## src/rtl/alu_pipe.sv

```systemverilog
// Two-stage pipelined Mic-1 style ALU with an output shifter, N/Z/C/V flags,
// a sticky overflow flag and valid/ready handshakes on both sides.
module alu_pipe #(
    parameter int unsigned N = 16
) (
    input  logic         clk,
    input  logic         rst,
    input  logic         in_valid,
    output logic         in_ready,
    input  logic [N-1:0] A,
    input  logic [N-1:0] B,
    input  logic         F0,
    input  logic         F1,
    input  logic         ENA,
    input  logic         ENB,
    input  logic         INVA,
    input  logic         INC,
    input  logic         SLL8,
    input  logic         SRA1,
    input  logic         ovclr,
    output logic         out_valid,
    input  logic         out_ready,
    output logic [N-1:0] FUNC,
    output logic         Nflag,
    output logic         Zflag,
    output logic         Carry,
    output logic         Ovflag,
    output logic         Ovsticky
);

    localparam int unsigned SW = N + 1;

    logic         s1_valid_q, s1_valid_d;
    logic [N-1:0] s1_res_q,   s1_res_d;
    logic         s1_carry_q, s1_carry_d;
    logic         s1_ov_q,    s1_ov_d;
    logic         s1_sll8_q,  s1_sll8_d;
    logic         s1_sra1_q,  s1_sra1_d;

    logic         s2_valid_q, s2_valid_d;
    logic [N-1:0] func_q,     func_d;
    logic         nflag_q,    nflag_d;
    logic         zflag_q,    zflag_d;
    logic         carry_q,    carry_d;
    logic         ovflag_q,   ovflag_d;
    logic         ovsticky_q, ovsticky_d;

    logic [N-1:0]  a_g, b_g, alu_res, shifted;
    logic [SW-1:0] sum;
    logic          alu_c, alu_ov, s1_move, s1_open;

    // Stage 1 can hand its op on whenever stage 2 is empty or draining.
    assign s1_move  = !s2_valid_q || out_ready;
    assign s1_open  = !s1_valid_q || s1_move;
    assign in_ready = !rst && s1_open;

    // Operand gating and function unit.
    always_comb begin
        a_g     = (ENA ? A : '0) ^ {N{INVA}};
        b_g     = ENB ? B : '0;
        sum     = {1'b0, a_g} + {1'b0, b_g} + SW'(INC);
        alu_res = '0;
        alu_c   = 1'b0;
        alu_ov  = 1'b0;
        case ({F0, F1})
            2'b00: alu_res = a_g & b_g;
            2'b01: alu_res = a_g | b_g;
            2'b10: alu_res = ~b_g;
            default: begin
                alu_res = sum[N-1:0];
                alu_c   = sum[N];
                alu_ov  = (a_g[N-1] == b_g[N-1]) && (sum[N-1] != a_g[N-1]);
            end
        endcase
    end

    // Output shifter; SLL8 has priority over SRA1.
    always_comb begin
        shifted = s1_res_q;
        if (s1_sll8_q) begin
            shifted = {s1_res_q[N-9:0], 8'b0};
        end else if (s1_sra1_q) begin
            shifted = {s1_res_q[N-1], s1_res_q[N-1:1]};
        end
    end

    always_comb begin
        s1_valid_d = s1_valid_q;
        s1_res_d   = s1_res_q;
        s1_carry_d = s1_carry_q;
        s1_ov_d    = s1_ov_q;
        s1_sll8_d  = s1_sll8_q;
        s1_sra1_d  = s1_sra1_q;
        s2_valid_d = s2_valid_q;
        func_d     = func_q;
        nflag_d    = nflag_q;
        zflag_d    = zflag_q;
        carry_d    = carry_q;
        ovflag_d   = ovflag_q;
        ovsticky_d = ovsticky_q;

        if (s1_open) begin
            s1_valid_d = in_valid;
            if (in_valid) begin
                s1_res_d   = alu_res;
                s1_carry_d = alu_c;
                s1_ov_d    = alu_ov;
                s1_sll8_d  = SLL8;
                s1_sra1_d  = SRA1;
            end
        end

        // Output registers only change when a new op enters stage 2.
        if (s1_move) begin
            s2_valid_d = s1_valid_q;
            if (s1_valid_q) begin
                func_d   = shifted;
                nflag_d  = shifted[N-1];
                zflag_d  = (shifted == '0);
                carry_d  = s1_carry_q;
                ovflag_d = s1_ov_q;
            end
        end

        if (ovclr) begin
            ovsticky_d = 1'b0;
        end
        if (s2_valid_q && out_ready && ovflag_q) begin
            ovsticky_d = 1'b1;
        end
    end

    always_ff @(posedge clk) begin
        if (rst) begin
            s1_valid_q <= 1'b0;
            s1_res_q   <= '0;
            s1_carry_q <= 1'b0;
            s1_ov_q    <= 1'b0;
            s1_sll8_q  <= 1'b0;
            s1_sra1_q  <= 1'b0;
            s2_valid_q <= 1'b0;
            func_q     <= '0;
            nflag_q    <= 1'b0;
            zflag_q    <= 1'b0;
            carry_q    <= 1'b0;
            ovflag_q   <= 1'b0;
            ovsticky_q <= 1'b0;
        end else begin
            s1_valid_q <= s1_valid_d;
            s1_res_q   <= s1_res_d;
            s1_carry_q <= s1_carry_d;
            s1_ov_q    <= s1_ov_d;
            s1_sll8_q  <= s1_sll8_d;
            s1_sra1_q  <= s1_sra1_d;
            s2_valid_q <= s2_valid_d;
            func_q     <= func_d;
            nflag_q    <= nflag_d;
            zflag_q    <= zflag_d;
            carry_q    <= carry_d;
            ovflag_q   <= ovflag_d;
            ovsticky_q <= ovsticky_d;
        end
    end

    assign out_valid = s2_valid_q;
    assign FUNC      = func_q;
    assign Nflag     = nflag_q;
    assign Zflag     = zflag_q;
    assign Carry     = carry_q;
    assign Ovflag    = ovflag_q;
    assign Ovsticky  = ovsticky_q;

endmodule

```

## config.mk

```make
export PLATFORM = asap7
export DESIGN_NAME = alu_pipe
export DESIGN_NICKNAME = d
export VERILOG_FILES = /design/src/rtl/alu_pipe.sv
export SDC_FILE = /design/constraint.sdc
export NUM_CORES = 1
export LEC_CHECK = 0
export BUFFER_PORTS_ARGS = -buffer_cell BUFx2_ASAP7_75t_R
export CAP_MARGIN = 20
export CORE_ASPECT_RATIO = 1.1
export CORE_UTILIZATION = 59
export CORNER = WC
export DETAILED_ROUTE_END_ITERATION = 16
export GPL_ROUTABILITY_DRIVEN = 0
export PLACE_DENSITY = 0.8
export REMOVE_ABC_BUFFERS = 1
export SLEW_MARGIN = 10
export SYNTH_ARGS = -nofsm -noshare
export SYNTH_HDL_FRONTEND = slang
export SYNTH_SLANG_ARGS = --single-unit
```

## constraint.sdc

```tcl
# times in ps, capacitances in fF
create_clock -name clk -period 683 [get_ports clk]
set_input_delay 34.15 -clock clk [delete_from_list [all_inputs] [get_ports clk]]
set_output_delay 34.15 -clock clk [all_outputs]
set_load 10 [all_outputs]
```

==> summary.md, run 1 <==
| Metric | Value |
|---|---|
| IO Pins | `just under 70` |
| Setup tns final | `0 ps` |
| Worst endpoint data arrival time | `580 ps` |
| Clk Latency, worst-skew pair | `slightly below 80 ps` |
| Diodes inserted | `0` |
| Setup repair bufs after CTS | `0` |
| Max H-tree Level | `2` |
| Slew headroom | `a little over a third` |
| Leakage power | `between 600 and 700 nW` |
| Synthesized-area fraction occupied by adder cells | `under 10%` |
| Asr flop ratio synth | `0%` |
| Via count | `between 4000 and 5000` |
| CP Class | `reg2reg` |
| Area growth syn-to-layout | `6.44%` |
| Final hold violation count | `0` |
| Core area | `96.4 µm²` |
| Largest net degree at the start of global routing | `32` |
| Max Root-Sink Buffers | `2` |
| DRC viols | `0` |
| CP required | `743 ps` |
| RSZ-0062 raised after global routing | `no` |
| Largest family of logic cells by synthesized area | `compound AO/OA/AOI/OAI gates` |
| Top_reg_cell synth | `DFFHQNx1` |
| # port buffers | `67` |
| Number of global-route vias before repair | `between 4000 and 5000` |
| Most frequent cells in the layout | `83 x BUFx2, 63 x NAND2x1, 56 x INVx1, 49 x OA211x2, 41 x DFFHQNx1` |
| Clock sinks | `42` |
| Fraction of layout cells with a size suffix above 1 | `about 50%` |
| Critical Path Source Type | `flop` |
| Run status | `finished clean` |
| M2 Wirelength | `384 µm` |
| DRT Pass-1 Iters | `4` |
| Tmin final | `~520 ps` |
| Post-Syn Instances | `approximately 510` |
| Synth warn | `1` |
| First-pass GRT wire length | `1740 µm` |
| Count of pins over their slew limit | `0` |
| Sequential area share after synthesis | `a little over a fifth` |
| Simple-gate share of the synthesized area | `a little under a quarter` |
| Synth Register Bits | `between 40 and 50` |
| CP Max Fanout | `31` |
| Cell taking the most area after synthesis | `DFFHQNx1` |
| Most common cell after layout, fill and taps aside | `BUFx2` |
| Netlist cell types | `36` |
| Global route total overflow | `0` |
| Die X | `around 11 µm` |
| Post-DR vias/cell | `~7` |
| WL per Instance | `approximately 1.7 µm` |
| Total length of routed wires | `1050 µm` |
| Endpoints failing setup | `0` |
| Final Cycle Share | `about 76%` |
| M4 WL | `~87 µm` |
| Critical Path End Type | `flop` |
| Hold Path Class | `in2reg` |
| Hold depth | `4` |
| DR iter-0 viols | `81` |
| HPWL after DPL | `854 µm` |
| Least-Margin Pin Slew | `around 200 ps` |
| Max-Cap Viols | `0` |
| GRT Total Usage | `9.07%` |
| Clock-pin slew on the worst setup and hold paths | `around 52 ps` |
| Row count | `38` |
| Avg Cell Area, Syn | `0.115 µm²` |
| DRT antenna net count | `0` |
| Pwr/cell area | `about 3000 nW/µm²` |
| Xor and xnor fraction of the mapped netlist area | `approximately 11%` |
| Worst hold margin | `7.72 ps` |
| DIE HEIGHT | `~12 µm` |
| Initial core utilization | `between 60% and 70%` |
| Compound-Gate Fraction of Synth Area | `roughly 27%` |
| Dominant cells by area after synthesis | `DFFHQNx1 21%, OA211x2 9.9%, NAND2x1 9.5%, XNOR2x2 8.0%, AO21x1 6.0%` |
| Setup Skew | `approximately 7.4 ps` |
| Total CTS buffers | `5` |
| Nets@finish | `578` |
| M3 wire length | `544 µm` |
| Clk root buf | `BUFx2` |
| Die area | `approximately 140 µm²` |
| Fill count | `~580` |
| Worst reg2reg path depth | `7` |
| Cell Area, Synth | `58.0 µm²` |
| CTS tree | `built` |
| Fmax | `a little under 2000 MHz` |
| Post-synth top area share | `21.1%` |
| Maximum VDD drop | `about 1.3 mV` |
metrics by stage:
stage / util (%) / setup slack (ps) / area (µm²) / total power, mW / cells
2_1_floorplan: - / 134 / 53.3 / 0.141 / 448
3_3_place_gp: 63.0 / 93.6 / 60.7 / 0.155 / 595
3_5_place_dp: 63.0 / 83.6 / 60.7 / 0.156 / 595
4_1_cts: 63.9 / 165 / 61.6 / 0.180 / 607
5_1_grt: 64.0 / 153 / 61.7 / 0.186 / 608
6_report: 64.0 / 163 / 61.7 / 0.180 / 608
cell usage after synthesis, types with 3 or more instances:
master    number
AND2x2        33
INVx1         56
XOR2x2        11
AO221x1       12
OAI22x1        3
BUFx6f         5
BUFx2         46
AND3x1        14
BUFx3          5
XNOR2x2       29
AO32x1         4
AO21x1        40
NOR2x1        11
NAND2x1       63
DFFHQNx1      42
AOI211x1       3
MAJx2         19
OR2x2         13
OR4x1          5
OR3x1          6
OA21x2        14
AOI21x1        4
OA211x2       49
state kept, by name, indices dropped and copies added, names as in the netlist:
signal      count
s1_carry_q      1
s1_valid_q      1
out_valid       1
Zflag           1
s1_res_q       16
s1_sra1_q       1
s1_sll8_q       1
s1_ov_q         1
Ovflag          1
Ovsticky        1
FUNC           16
Carry           1
kinds of logic after synthesis:
| logic type | Yosys count |
|---|---|
| buffers and inverters | 113 |
| AO/OA/AOI/OAI | 138 |
| adder cells (fa/ha/maj) | 21 |
| XOR/XNOR | 41 |
| AND/OR/NAND/NOR | 150 |
| flip-flops | 42 |
metal layers:
layer	share of wire (%)	GRT usage [%]	vias up
M4	8.3	2.25	33
M1	-	-	1741
M2	37	18.9	2225
M6	0	0	0
M5	2.8	2.22	0
M7	0	0	-
M3	52	20.4	200
final cells by class:
class	count	area, µm²	area share (%)
inverters	56	2.45	3.97
flip-flops and latches	42	12.3	19.9
multi-input cells	350	38.6	62.6
clock buffers	8	0.583	0.945
repair buffers	76	5.55	9.00
well taps	76	2.22	3.59
power by group:
group          switching [mW]  internal [mW]
registers             0.00393         0.0625
clock network          0.0169        0.00916
logic                  0.0429         0.0439
what timing repair did:
| item | CTS | global route |
|---|---|---|
| gates resized for setup | 0 | 0 |
| hold endpoints to repair | 7 | 1 |
| hold buffers | 4 | 1 |
worst max-delay path, stage by stage, from the launching register on:
cell and delay [ps]:
DFFHQNx2 182, NAND2x1 28, OA211x2 64, OR4x1 60, OR4x1 60, OR4x1 56, OA21x2 29, NOR2x1 15
path summary, 6_finish.rpt:
kind	start	endpoint	slack [ps]
setup reg to reg	s1_sra1_q	Zflag	163
hold reg to reg	FUNC[13]	FUNC[13]	86
hold / removal	ovclr	Ovsticky	8
setup / recovery	s1_sra1_q	Zflag	163
(Power assumes the default switching activity.)
==> inputs of run 2 (changes only) <==
--- a/config.mk
+++ b/config.mk
@@ -5,6 +5,7 @@
 export SDC_FILE = /design/constraint.sdc
 export NUM_CORES = 1
 export LEC_CHECK = 0
+export ABC_AREA = 1
 export BUFFER_PORTS_ARGS = -buffer_cell BUFx2_ASAP7_75t_R
 export CAP_MARGIN = 20
 export CORE_ASPECT_RATIO = 1.1
==> constraint.sdc (replaced) <==
# times in ps, capacitances in fF
create_clock -name clk -period 545 [get_ports clk]
set_input_delay 27.25 -clock clk [delete_from_list [all_inputs] [get_ports clk]]
set_output_delay 27.25 -clock clk [all_outputs]
set_load 10 [all_outputs]
==> run 2 against run 1 <==
  * Sequential cell count unchanged
  * Synthesized area up 13%
  * Clock-buffer cell count is the same
  * Die area increased by 10%
  * Sequential share of layout area is 2.9 points lower
  * Clock skew decreased by 2.3 ps
  * Clock power rose by 130%
  * Sequential power increased by 24%
  * Worst setup slack got worse by 54 ps
  * Routed wire length is 24% higher
  * Highest routed layer unchanged
==> summary.md, run 2 <==
| Metric | Value |
|---|---|
| Run status | `finished clean (unchanged)` |
| Clock sinks | `42 (unchanged)` |
| Nets@finish | `682 (was 578)` |
| DRT Pass-1 Iters | `4 (unchanged)` |
| CP Max Fanout | `13 (was 31)` |
| Leakage power | `774 nW (was 676 nW)` |
| Worst endpoint data arrival time | `495 ps (was 580 ps)` |
| Count of pins over their slew limit | `0 (unchanged)` |
| Sequential area share after synthesis | `18.8% (was 21.1%)` |
| Min-delay src | `SRA1 (was ovclr)` |
| Setup Skew | `5.14 ps (was 7.40 ps)` |
| Max-Cap Viols | `0 (unchanged)` |
| Crit path cell chain | `BUFx2 > BUFx5 > NAND2x1 > XOR2x2 > NAND2x2 > NAND2x1 > NOR2x1 > NAND2x1 > OAI21x1 > NAND2x1 > AOI21x1 > OAI21x1 > AOI21x1 (was NAND2x1 > OA211x2 > OR4x1 > OR4x1 > OR4x1 > OA21x2 > NOR2x1)` |
| CTS tree | `built (unchanged)` |
| Setup repair bufs after CTS | `0 (unchanged)` |
| Clk root buf | `BUFx4 (was BUFx2)` |
| Total CTS buffers | `5 (unchanged)` |
| Total length of routed wires | `1300 µm (was 1050 µm)` |
| Die X | `12.0 µm (was 11.4 µm)` |
| Initial core utilization | `60.5% (was 60.1%)` |
| RSZ-0062 raised after global routing | `no (unchanged)` |
| CP required | `605 ps (was 743 ps)` |
| DRT antenna net count | `0 (unchanged)` |
| Maximum VDD drop | `1.81 mV (was 1.31 mV)` |
| Sw Share | `38.5% (was 35.4%)` |
| Pwr/cell area | `3640 nW/µm² (was 2920 nW/µm²)` |
| Clk Latency, worst-skew pair | `82 ps (was 80 ps)` |
| Fraction of layout cells with a size suffix above 1 | `36.8% (was 48.7%)` |
| Seq pwr share | `31.4% (was 37.0%)` |
| IO Pins | `68 (unchanged)` |
| Critical Path Source Type | `input pin (was flop)` |
| Via count | `4768 (was 4199)` |
| Diodes inserted | `0 (unchanged)` |
| Worst reg2reg path depth | `8 (was 7)` |
| CP peak stage delay | `65 ps (was 182 ps)` |
| Endpoints failing setup | `0 (unchanged)` |
| Largest net degree at the start of global routing | `23 (was 32)` |
| Asr flop ratio synth | `0% (unchanged)` |
| Avg Cell Area, Syn | `0.115 µm² (about the same)` |
| Post-DR vias/cell | `6.66 (was 6.91)` |
| Endpoint, Worst Hold | `s1_sra1_q (was Ovsticky)` |
| Most frequent cells in the layout | `86 x INVx1, 84 x BUFx2, 73 x AOI21x1, 48 x NAND2x1, 47 x AO21x1 (was 83 x BUFx2, 63 x NAND2x1, 56 x INVx1, 49 x OA211x2, 41 x DFFHQNx1)` |
| Final Cycle Share | `~80%` |
| Fmax | `2290 MHz` |
| DR iter-0 viols | `83 (was 81)` |
| Setup tns final | `0 ps (unchanged)` |
| Reg2reg setup slack | `124 ps (was 163 ps)` |
| DIE HEIGHT | `13.0 µm (was 12.4 µm)` |
| # port buffers | `67 (unchanged)` |
| Core Util, Final | `66.9% (was 64.0%)` |
| CP Class | `in2reg (was reg2reg)` |
| Max Root-Sink Buffers | `2 (unchanged)` |
| Fill count | `608 (was 582)` |
| Critical Path End Type | `flop (unchanged)` |
| Final non-filler cell total | `716 (was 608)` |
| GRT Total Usage | `10.4% (was 9.07%)` |
| First-pass GRT wire length | `2160 µm (was 1740 µm)` |
| Final hold violation count | `0 (unchanged)` |
| Post-synth top area share | `18.8% (was 21.1%)` |
| Power share of the clock group | `22.9% (was 14.5%)` |
| Synth Register Bits | `42 (unchanged)` |
| Hold Path Class | `in2reg (unchanged)` |
| Combinational share of power | `45.8% (was 48.5%)` |
| Post-Syn Instances | `569 (was 505)` |
| Internal cell power | `0.161 mW (was 0.116 mW)` |
| Cell taking the most area after synthesis | `DFFHQNx1 (unchanged)` |
| CP startpoint | `ENA (was s1_sra1_q)` |
| Netlist cell types | `37 (was 36)` |
| Top_reg_cell synth | `DFFHQNx1 (unchanged)` |
| Crit path top cell by count | `NAND2x1 (was OR4x1)` |
| Most common cell after layout, fill and taps aside | `INVx1 (was BUFx2)` |
| Global route total overflow | `0 (unchanged)` |
| Core area | `108 µm² (was 96.4 µm²)` |
| Worst path slowest cell | `OAI21x1 (was DFFHQNx2)` |
| Cell Area, Synth | `65.3 µm² (was 58.0 µm²)` |
| Row count | `40 (was 38)` |
| Max H-tree Level | `2 (unchanged)` |
| DRC viols | `0 (unchanged)` |
| HPWL after DPL | `1090 µm (was 854 µm)` |
| Post-synth top cells | `86 x INVx1, 73 x AOI21x1, 48 x NAND2x1, 47 x AO21x1, 42 x DFFHQNx1 (was 63 x NAND2x1, 56 x INVx1, 49 x OA211x2, 46 x BUFx2, 42 x DFFHQNx1)` |
| Least-Margin Pin Slew | `201 ps (was 205 ps)` |
| DP Cell Count | `703 (was 595)` |
| Clock-pin slew on the worst setup and hold paths | `38 ps (was 52 ps)` |
| Slew headroom | `37.3% (was 36.0%)` |
| Worst r2r src | `s1_sll8_q (was s1_sra1_q)` |
| Hold depth | `3 (was 4)` |
| Sw power | `0.101 mW (was 0.0637 mW)` |
| Most frequent cell after synthesis | `INVx1 (was NAND2x1)` |
| Die area | `157 µm² (was 142 µm²)` |
| Post_cts resized | `0 (unchanged)` |
| Dominant cells by area after synthesis | `DFFHQNx1 19%, AOI21x1 13%, NAND2x1 6.4%, AO21x1 6.3%, OA21x2 6.3% (was DFFHQNx1 21%, OA211x2 9.9%, NAND2x1 9.5%, XNOR2x2 8.0%, AO21x1 6.0%)` |
| Area growth syn-to-layout | `10.5% (was 6.44%)` |
| Number of global-route vias before repair | `4771 (was 4035)` |
| R2R Path End | `Zflag (unchanged)` |
| Synth warn | `1 (unchanged)` |
| WL per Instance | `1.81 µm (was 1.72 µm)` |
| Tmin final | `436 ps` |
run 2: cell count changes in the layout (fill, tap and decap cells not counted), sizes merged, moves of 11 or more:
cell / before / now
AND2: 33 / 20
XNOR2: 30 / 1
MAJ: 19 / 0
XOR2: 11 / 22
INV: 56 / 94
OA211: 49 / 7
OAI21: 2 / 26
AO221: 12 / 0
AOI21: 4 / 73
NOR2: 11 / 37
NAND3: 0 / 11
BUF: 84 / 95
OA21: 14 / 40
run 2: repair_timing:
action | 4_1_cts | 5_1_grt
hold buffers | 5 | 0
hold endpoints to repair | 5 | 0
endpoints found under the setup margin | 0 | 0
run 2: cell type report:
class / instances / area (µm²) / area share [%]
clock buffers: 8 / 1.27 / 1.76
inverters: 94 / 4.27 / 5.92
flip-flops and latches: 42 / 12.2 / 17.0
well taps: 80 / 2.33 / 3.23
repair buffers: 87 / 6.44 / 8.93
multi-input cells: 405 / 45.6 / 63.2
run 2: logic make-up (layout without fill, tap and decap cells):
group	after synthesis	in the layout	share of synthesized area (%)
xor gates and xnor gates	23	23	5.67
AOI/OAI and AO/OA	215	215	36.5
and+or+nand+nor	165	165	27.0
buffers and inverters	122	189	11.4
DFF	42	42	18.8
adders and majority gates	2	2	0.625
run 2: layer usage:
| layer | share of wire, % | global-route usage (%) | routed length, µm | vias up |
|---|---|---|---|---|
| M7 | 0 | 0 | 0 | - |
| M2 | 35 | 21.7 | 459 | 2536 |
| M4 | 8.4 | 2.24 | 109 | 28 |
| M5 | 1.9 | 1.53 | 25 | 0 |
| M1 | - | - | - | 1996 |
| M3 | 54 | 24.3 | 701 | 208 |
| M6 | 0 | 0 | 0 | 0 |
run 2: critical path, delay by kind of cell:
family | cells | cell delay [ps]
simple gates | 6 | 186
compound gates | 4 | 133
buf+inv | 2 | 87
xor+xnor | 1 | 55
run 2: power groups by stage:
stage	registers (mW)	clock network (mW)	logic, mW
detailed placement	0.0853	0	0.120
floorplan	0.0848	0	0.0975
CTS	0.0825	0.0603	0.120
finish	0.0825	0.0601	0.120
global placement	0.0852	0	0.118
global route	0.0827	0.0627	0.126
run 2: through the flow:
| stage | cell area [µm²] | power, mW | hold slack, ps | setup slack (ps) |
|---|---|---|---|---|
| floorplan | 62.1 | 0.182 | 18.6 | 68.7 |
| global placement | 70.5 | 0.203 | 70.6 | 41.3 |
| global route | 72.2 | 0.271 | 1.45 | 91.3 |
| detailed placement | 70.5 | 0.205 | 71.5 | 23.0 |
| CTS | 72.2 | 0.263 | 3.90 | 112 |
| finish | 72.2 | 0.263 | 4.37 | 109 |
run 2: how the worst max path moves through the flow:
stage | endpoint | slack, ps
floorplan | Zflag | 69
global placement | s1_carry_q | 41
detailed placement | s1_res_q[15] | 23
CTS | s1_res_q[15] | 112
global route | s1_res_q[15] | 91
finish | s1_ov_q | 109
==> inputs of run 3 (changes only) <==
--- a/config.mk
+++ b/config.mk
@@ -5,15 +5,15 @@
 export SDC_FILE = /design/constraint.sdc
 export NUM_CORES = 1
 export LEC_CHECK = 0
-export ABC_AREA = 1
+export ABC_AREA = 0
 export BUFFER_PORTS_ARGS = -buffer_cell BUFx2_ASAP7_75t_R
 export CAP_MARGIN = 20
 export CORE_ASPECT_RATIO = 1.1
-export CORE_UTILIZATION = 59
+export CORE_UTILIZATION = 53
 export CORNER = WC
 export DETAILED_ROUTE_END_ITERATION = 16
 export GPL_ROUTABILITY_DRIVEN = 0
-export PLACE_DENSITY = 0.8
+export PLACE_DENSITY = 0.76
 export REMOVE_ABC_BUFFERS = 1
 export SLEW_MARGIN = 10
 export SYNTH_ARGS = -nofsm -noshare
==> constraint.sdc (replaced) <==
# times in ps, capacitances in fF
create_clock -name clk -period 380 [get_ports clk]
set_input_delay 19 -clock clk [delete_from_list [all_inputs] [get_ports clk]]
set_output_delay 19 -clock clk [all_outputs]
set_load 10 [all_outputs]
==> run 3 against run 2 <==
  * The flow now finishes with violations (negative setup slack)
  * Worst setup slack worse by 180 ps
  * Clock power is 2% higher
  * Via count is 1.1% lower
  * Design area is 0.18% higher
  * Non-clock buffer count is 107 higher
  * Clock skew is 0.54 ps higher
  * Die area is 0.97% lower
  * Final cell count is 2.0% higher
  * Routed wire length is 13% lower
  * Sequential power is 42% higher
  * Register-to-register slack worse by 190 ps
  * Sequential cell count stayed put
  * Critical path type unchanged
  * Largest power group unchanged
==> summary.md, run 3 (synthesized netlist as in run 1, its figures left out) <==
| Metric | Value |
|---|---|
| Run status | `finished with violations (was finished clean)` |
| Violations in the final reports | `negative setup slack` |
| Critical Path End Type | `flop (unchanged)` |
| Endpoints failing setup | `16 (was 0)` |
| Clock-pin slew on the worst setup and hold paths | `35 ps (was 38 ps)` |
| DRT Pass-1 Iters | `4 (unchanged)` |
| Global route total overflow | `0 (unchanged)` |
| Count of pins over their slew limit | `0 (unchanged)` |
| Worst endpoint data arrival time | `515 ps (was 495 ps)` |
| HPWL after DPL | `977 µm (was 1090 µm)` |
| Max H-tree Level | `2 (unchanged)` |
| Nets@finish | `696 (was 682)` |
| Maximum VDD drop | `3.10 mV (was 1.81 mV)` |
| M4 WL | `82 µm (was 109 µm)` |
| Max-Cap Viols | `0 (unchanged)` |
| Crit path cell chain | `BUFx12f > NAND2x2 > XNOR2x2 > FAx1 > INVx1 > FAx1 > INVx1 > MAJx2 > OA21x2 > AND3x1 > AO21x2 > BUFx3 > AOI211x1 > OR3x1 > OA211x2 (was BUFx2 > BUFx5 > NAND2x1 > XOR2x2 > NAND2x2 > NAND2x1 > NOR2x1 > NAND2x1 > OAI21x1 > NAND2x1 > AOI21x1 > OAI21x1 > AOI21x1)` |
| Row count | `40 (unchanged)` |
| Fmax | `approximately 2200 MHz` |
| Core area | `107 µm² (was 108 µm²)` |
| Least-Margin Pin Slew | `145 ps (was 201 ps)` |
| DRT antenna net count | `0 (unchanged)` |
| Total CTS buffers | `5 (unchanged)` |
| Initial core utilization | `54.0% (was 60.5%)` |
| IO Pins | `68 (unchanged)` |
| Largest net degree at the start of global routing | `26 (was 23)` |
| Diodes inserted | `0 (unchanged)` |
| Final non-filler cell total | `730 (was 716)` |
| CP required | `441 ps (was 605 ps)` |
| Most common cell after layout, fill and taps aside | `BUFx2 (was INVx1)` |
| CP Max Fanout | `5 (was 13)` |
| Setup slack after layout | `-73.8 ps (was 109 ps)` |
| Leakage power | `861 nW (was 774 nW)` |
| Placed Area | `69.8 µm² (was 70.5 µm²)` |
| Max Root-Sink Buffers | `2 (unchanged)` |
| M3 wire length | `605 µm (was 701 µm)` |
| Core Util, Final | `67.4% (was 66.9%)` |
| Pwr/cell area | `5110 nW/µm² (was 3640 nW/µm²)` |
| Slew headroom | `54.6% (was 37.3%)` |
| CP Class | `in2reg (unchanged)` |
| Fraction of layout cells with a size suffix above 1 | `58.9% (was 36.8%)` |
| # port buffers | `67 (unchanged)` |
| Die area | `155 µm² (was 157 µm²)` |
| DIE HEIGHT | `13.0 µm (about the same)` |
| First-pass GRT wire length | `1900 µm (was 2160 µm)` |
| Via count | `4714 (was 4768)` |
| GRT Total Usage | `9.00% (was 10.4%)` |
| Worst path slowest cell | `XNOR2x2 (was OAI21x1)` |
| Tmin final | `454 ps` |
| DRC viols | `0 (unchanged)` |
| CTS tree | `built (unchanged)` |
| Final hold violation count | `0 (unchanged)` |
| Clock sinks | `42 (unchanged)` |
| WL per Instance | `1.55 µm (was 1.81 µm)` |
| Post-DR vias/cell | `6.46 (was 6.66)` |
| Fin area | `72.3 µm² (was 72.2 µm²)` |
| DR iter-0 viols | `103 (was 83)` |
| Die X | `12.0 µm (about the same)` |
| Number of global-route vias before repair | `4487 (was 4771)` |
| Final Cycle Share | `119%` |
| Setup Skew | `5.68 ps (was 5.14 ps)` |
| DP Cell Count | `714 (was 703)` |
| Area growth syn-to-layout | `24.7% (was 10.5%)` |
| CP peak stage delay | `57 ps (was 65 ps)` |
| Most frequent cells in the layout | `169 x BUFx2, 59 x NAND2x1, 56 x INVx1, 49 x OA211x2, 41 x DFFHQNx1 (was 86 x INVx1, 84 x BUFx2, 73 x AOI21x1, 48 x NAND2x1, 47 x AO21x1)` |
| Clk Latency, worst-skew pair | `82 ps (about the same)` |
| RSZ-0062 raised after global routing | `yes (was no)` |
| Clk root buf | `BUFx4 (unchanged)` |
| Critical Path Source Type | `input pin (unchanged)` |
| Hold Path Class | `in2reg (unchanged)` |
| Total length of routed wires | `1130 µm (was 1300 µm)` |
| M2 Wirelength | `417 µm (was 459 µm)` |
==> run 3: cell count changes in the layout (fill, tap and decap cells not counted), moves of 26 or more <==
cell     change
OA21x2      -26
BUFx2       +85
AOI21x1     -69
INVx1       -30
OA211x2     +42
XNOR2x2     +28
==> run 3: power breakdown <==
group / internal, mW / switching [mW] / total [mW]
registers: 0.113 / 0.00460 / 0.117
clock network: 0.0298 / 0.0317 / 0.0615
logic: 0.103 / 0.0870 / 0.190
==> run 3: what timing repair did <==
action / in CTS / in global routing
gates resized for setup: 17 / 12
pin swaps: 18 / 14
setup endpoints to repair: 17 / 19
hold buffers: 4 / 0
gates cloned: 0 / 0
setup buffers: 3 / 3
hold endpoints to repair: 4 / 0
==> run 3: worst max-delay path: cells and delay by family <==
family          cells  cell delay, ps
compound gates      4             144
fa+ha+maj           3             118
buf+inv             4             106
simple gates        3              69
xor+xnor            1              57
==> run 3: path summary, 6_finish.rpt <==
check             from      endpoint  slack [ps]  depth (start not counted)
min                rst    s1_valid_q           7                          3
max               A[0]  s1_res_q[12]         -74                         15
max reg2reg  s1_sra1_q         Zflag         -66                          8
min reg2reg   FUNC[13]      FUNC[13]          87                          1
==> run 3: metal layers <==
layer  GRT usage, %  vias up  part of all wire (%)
M1                -     1977                     -
M2             17.9     2506                    37
M3             21.1      199                    54
M4             2.29       32                   7.3
M5             1.81        0                   2.1
M6                0        0                     0
M7                0        -                     0
==> run 3: stage by stage <==
step	total power [mW]	worst slack (ps)	TNS, ps	hold WS [ps]
floorplan	0.252	-169	-2306	10.3
global placement	0.304	-174	-2511	75.4
detailed placement	0.307	-187	-2705	75.6
CTS	0.369	-94.0	-1050	4.02
global route	0.382	-89.3	-1009	2.28
finish	0.369	-73.8	-859	7.05
==> run 3: cell type report <==
cell class / count / area, µm²
inverters: 56 / 2.45
multi-input cells: 350 / 38.9
well taps: 80 / 2.33
flip-flops and latches: 42 / 12.3
clock buffers: 8 / 0.860
fillers: 628 / 35.0
repair buffers: 194 / 15.4
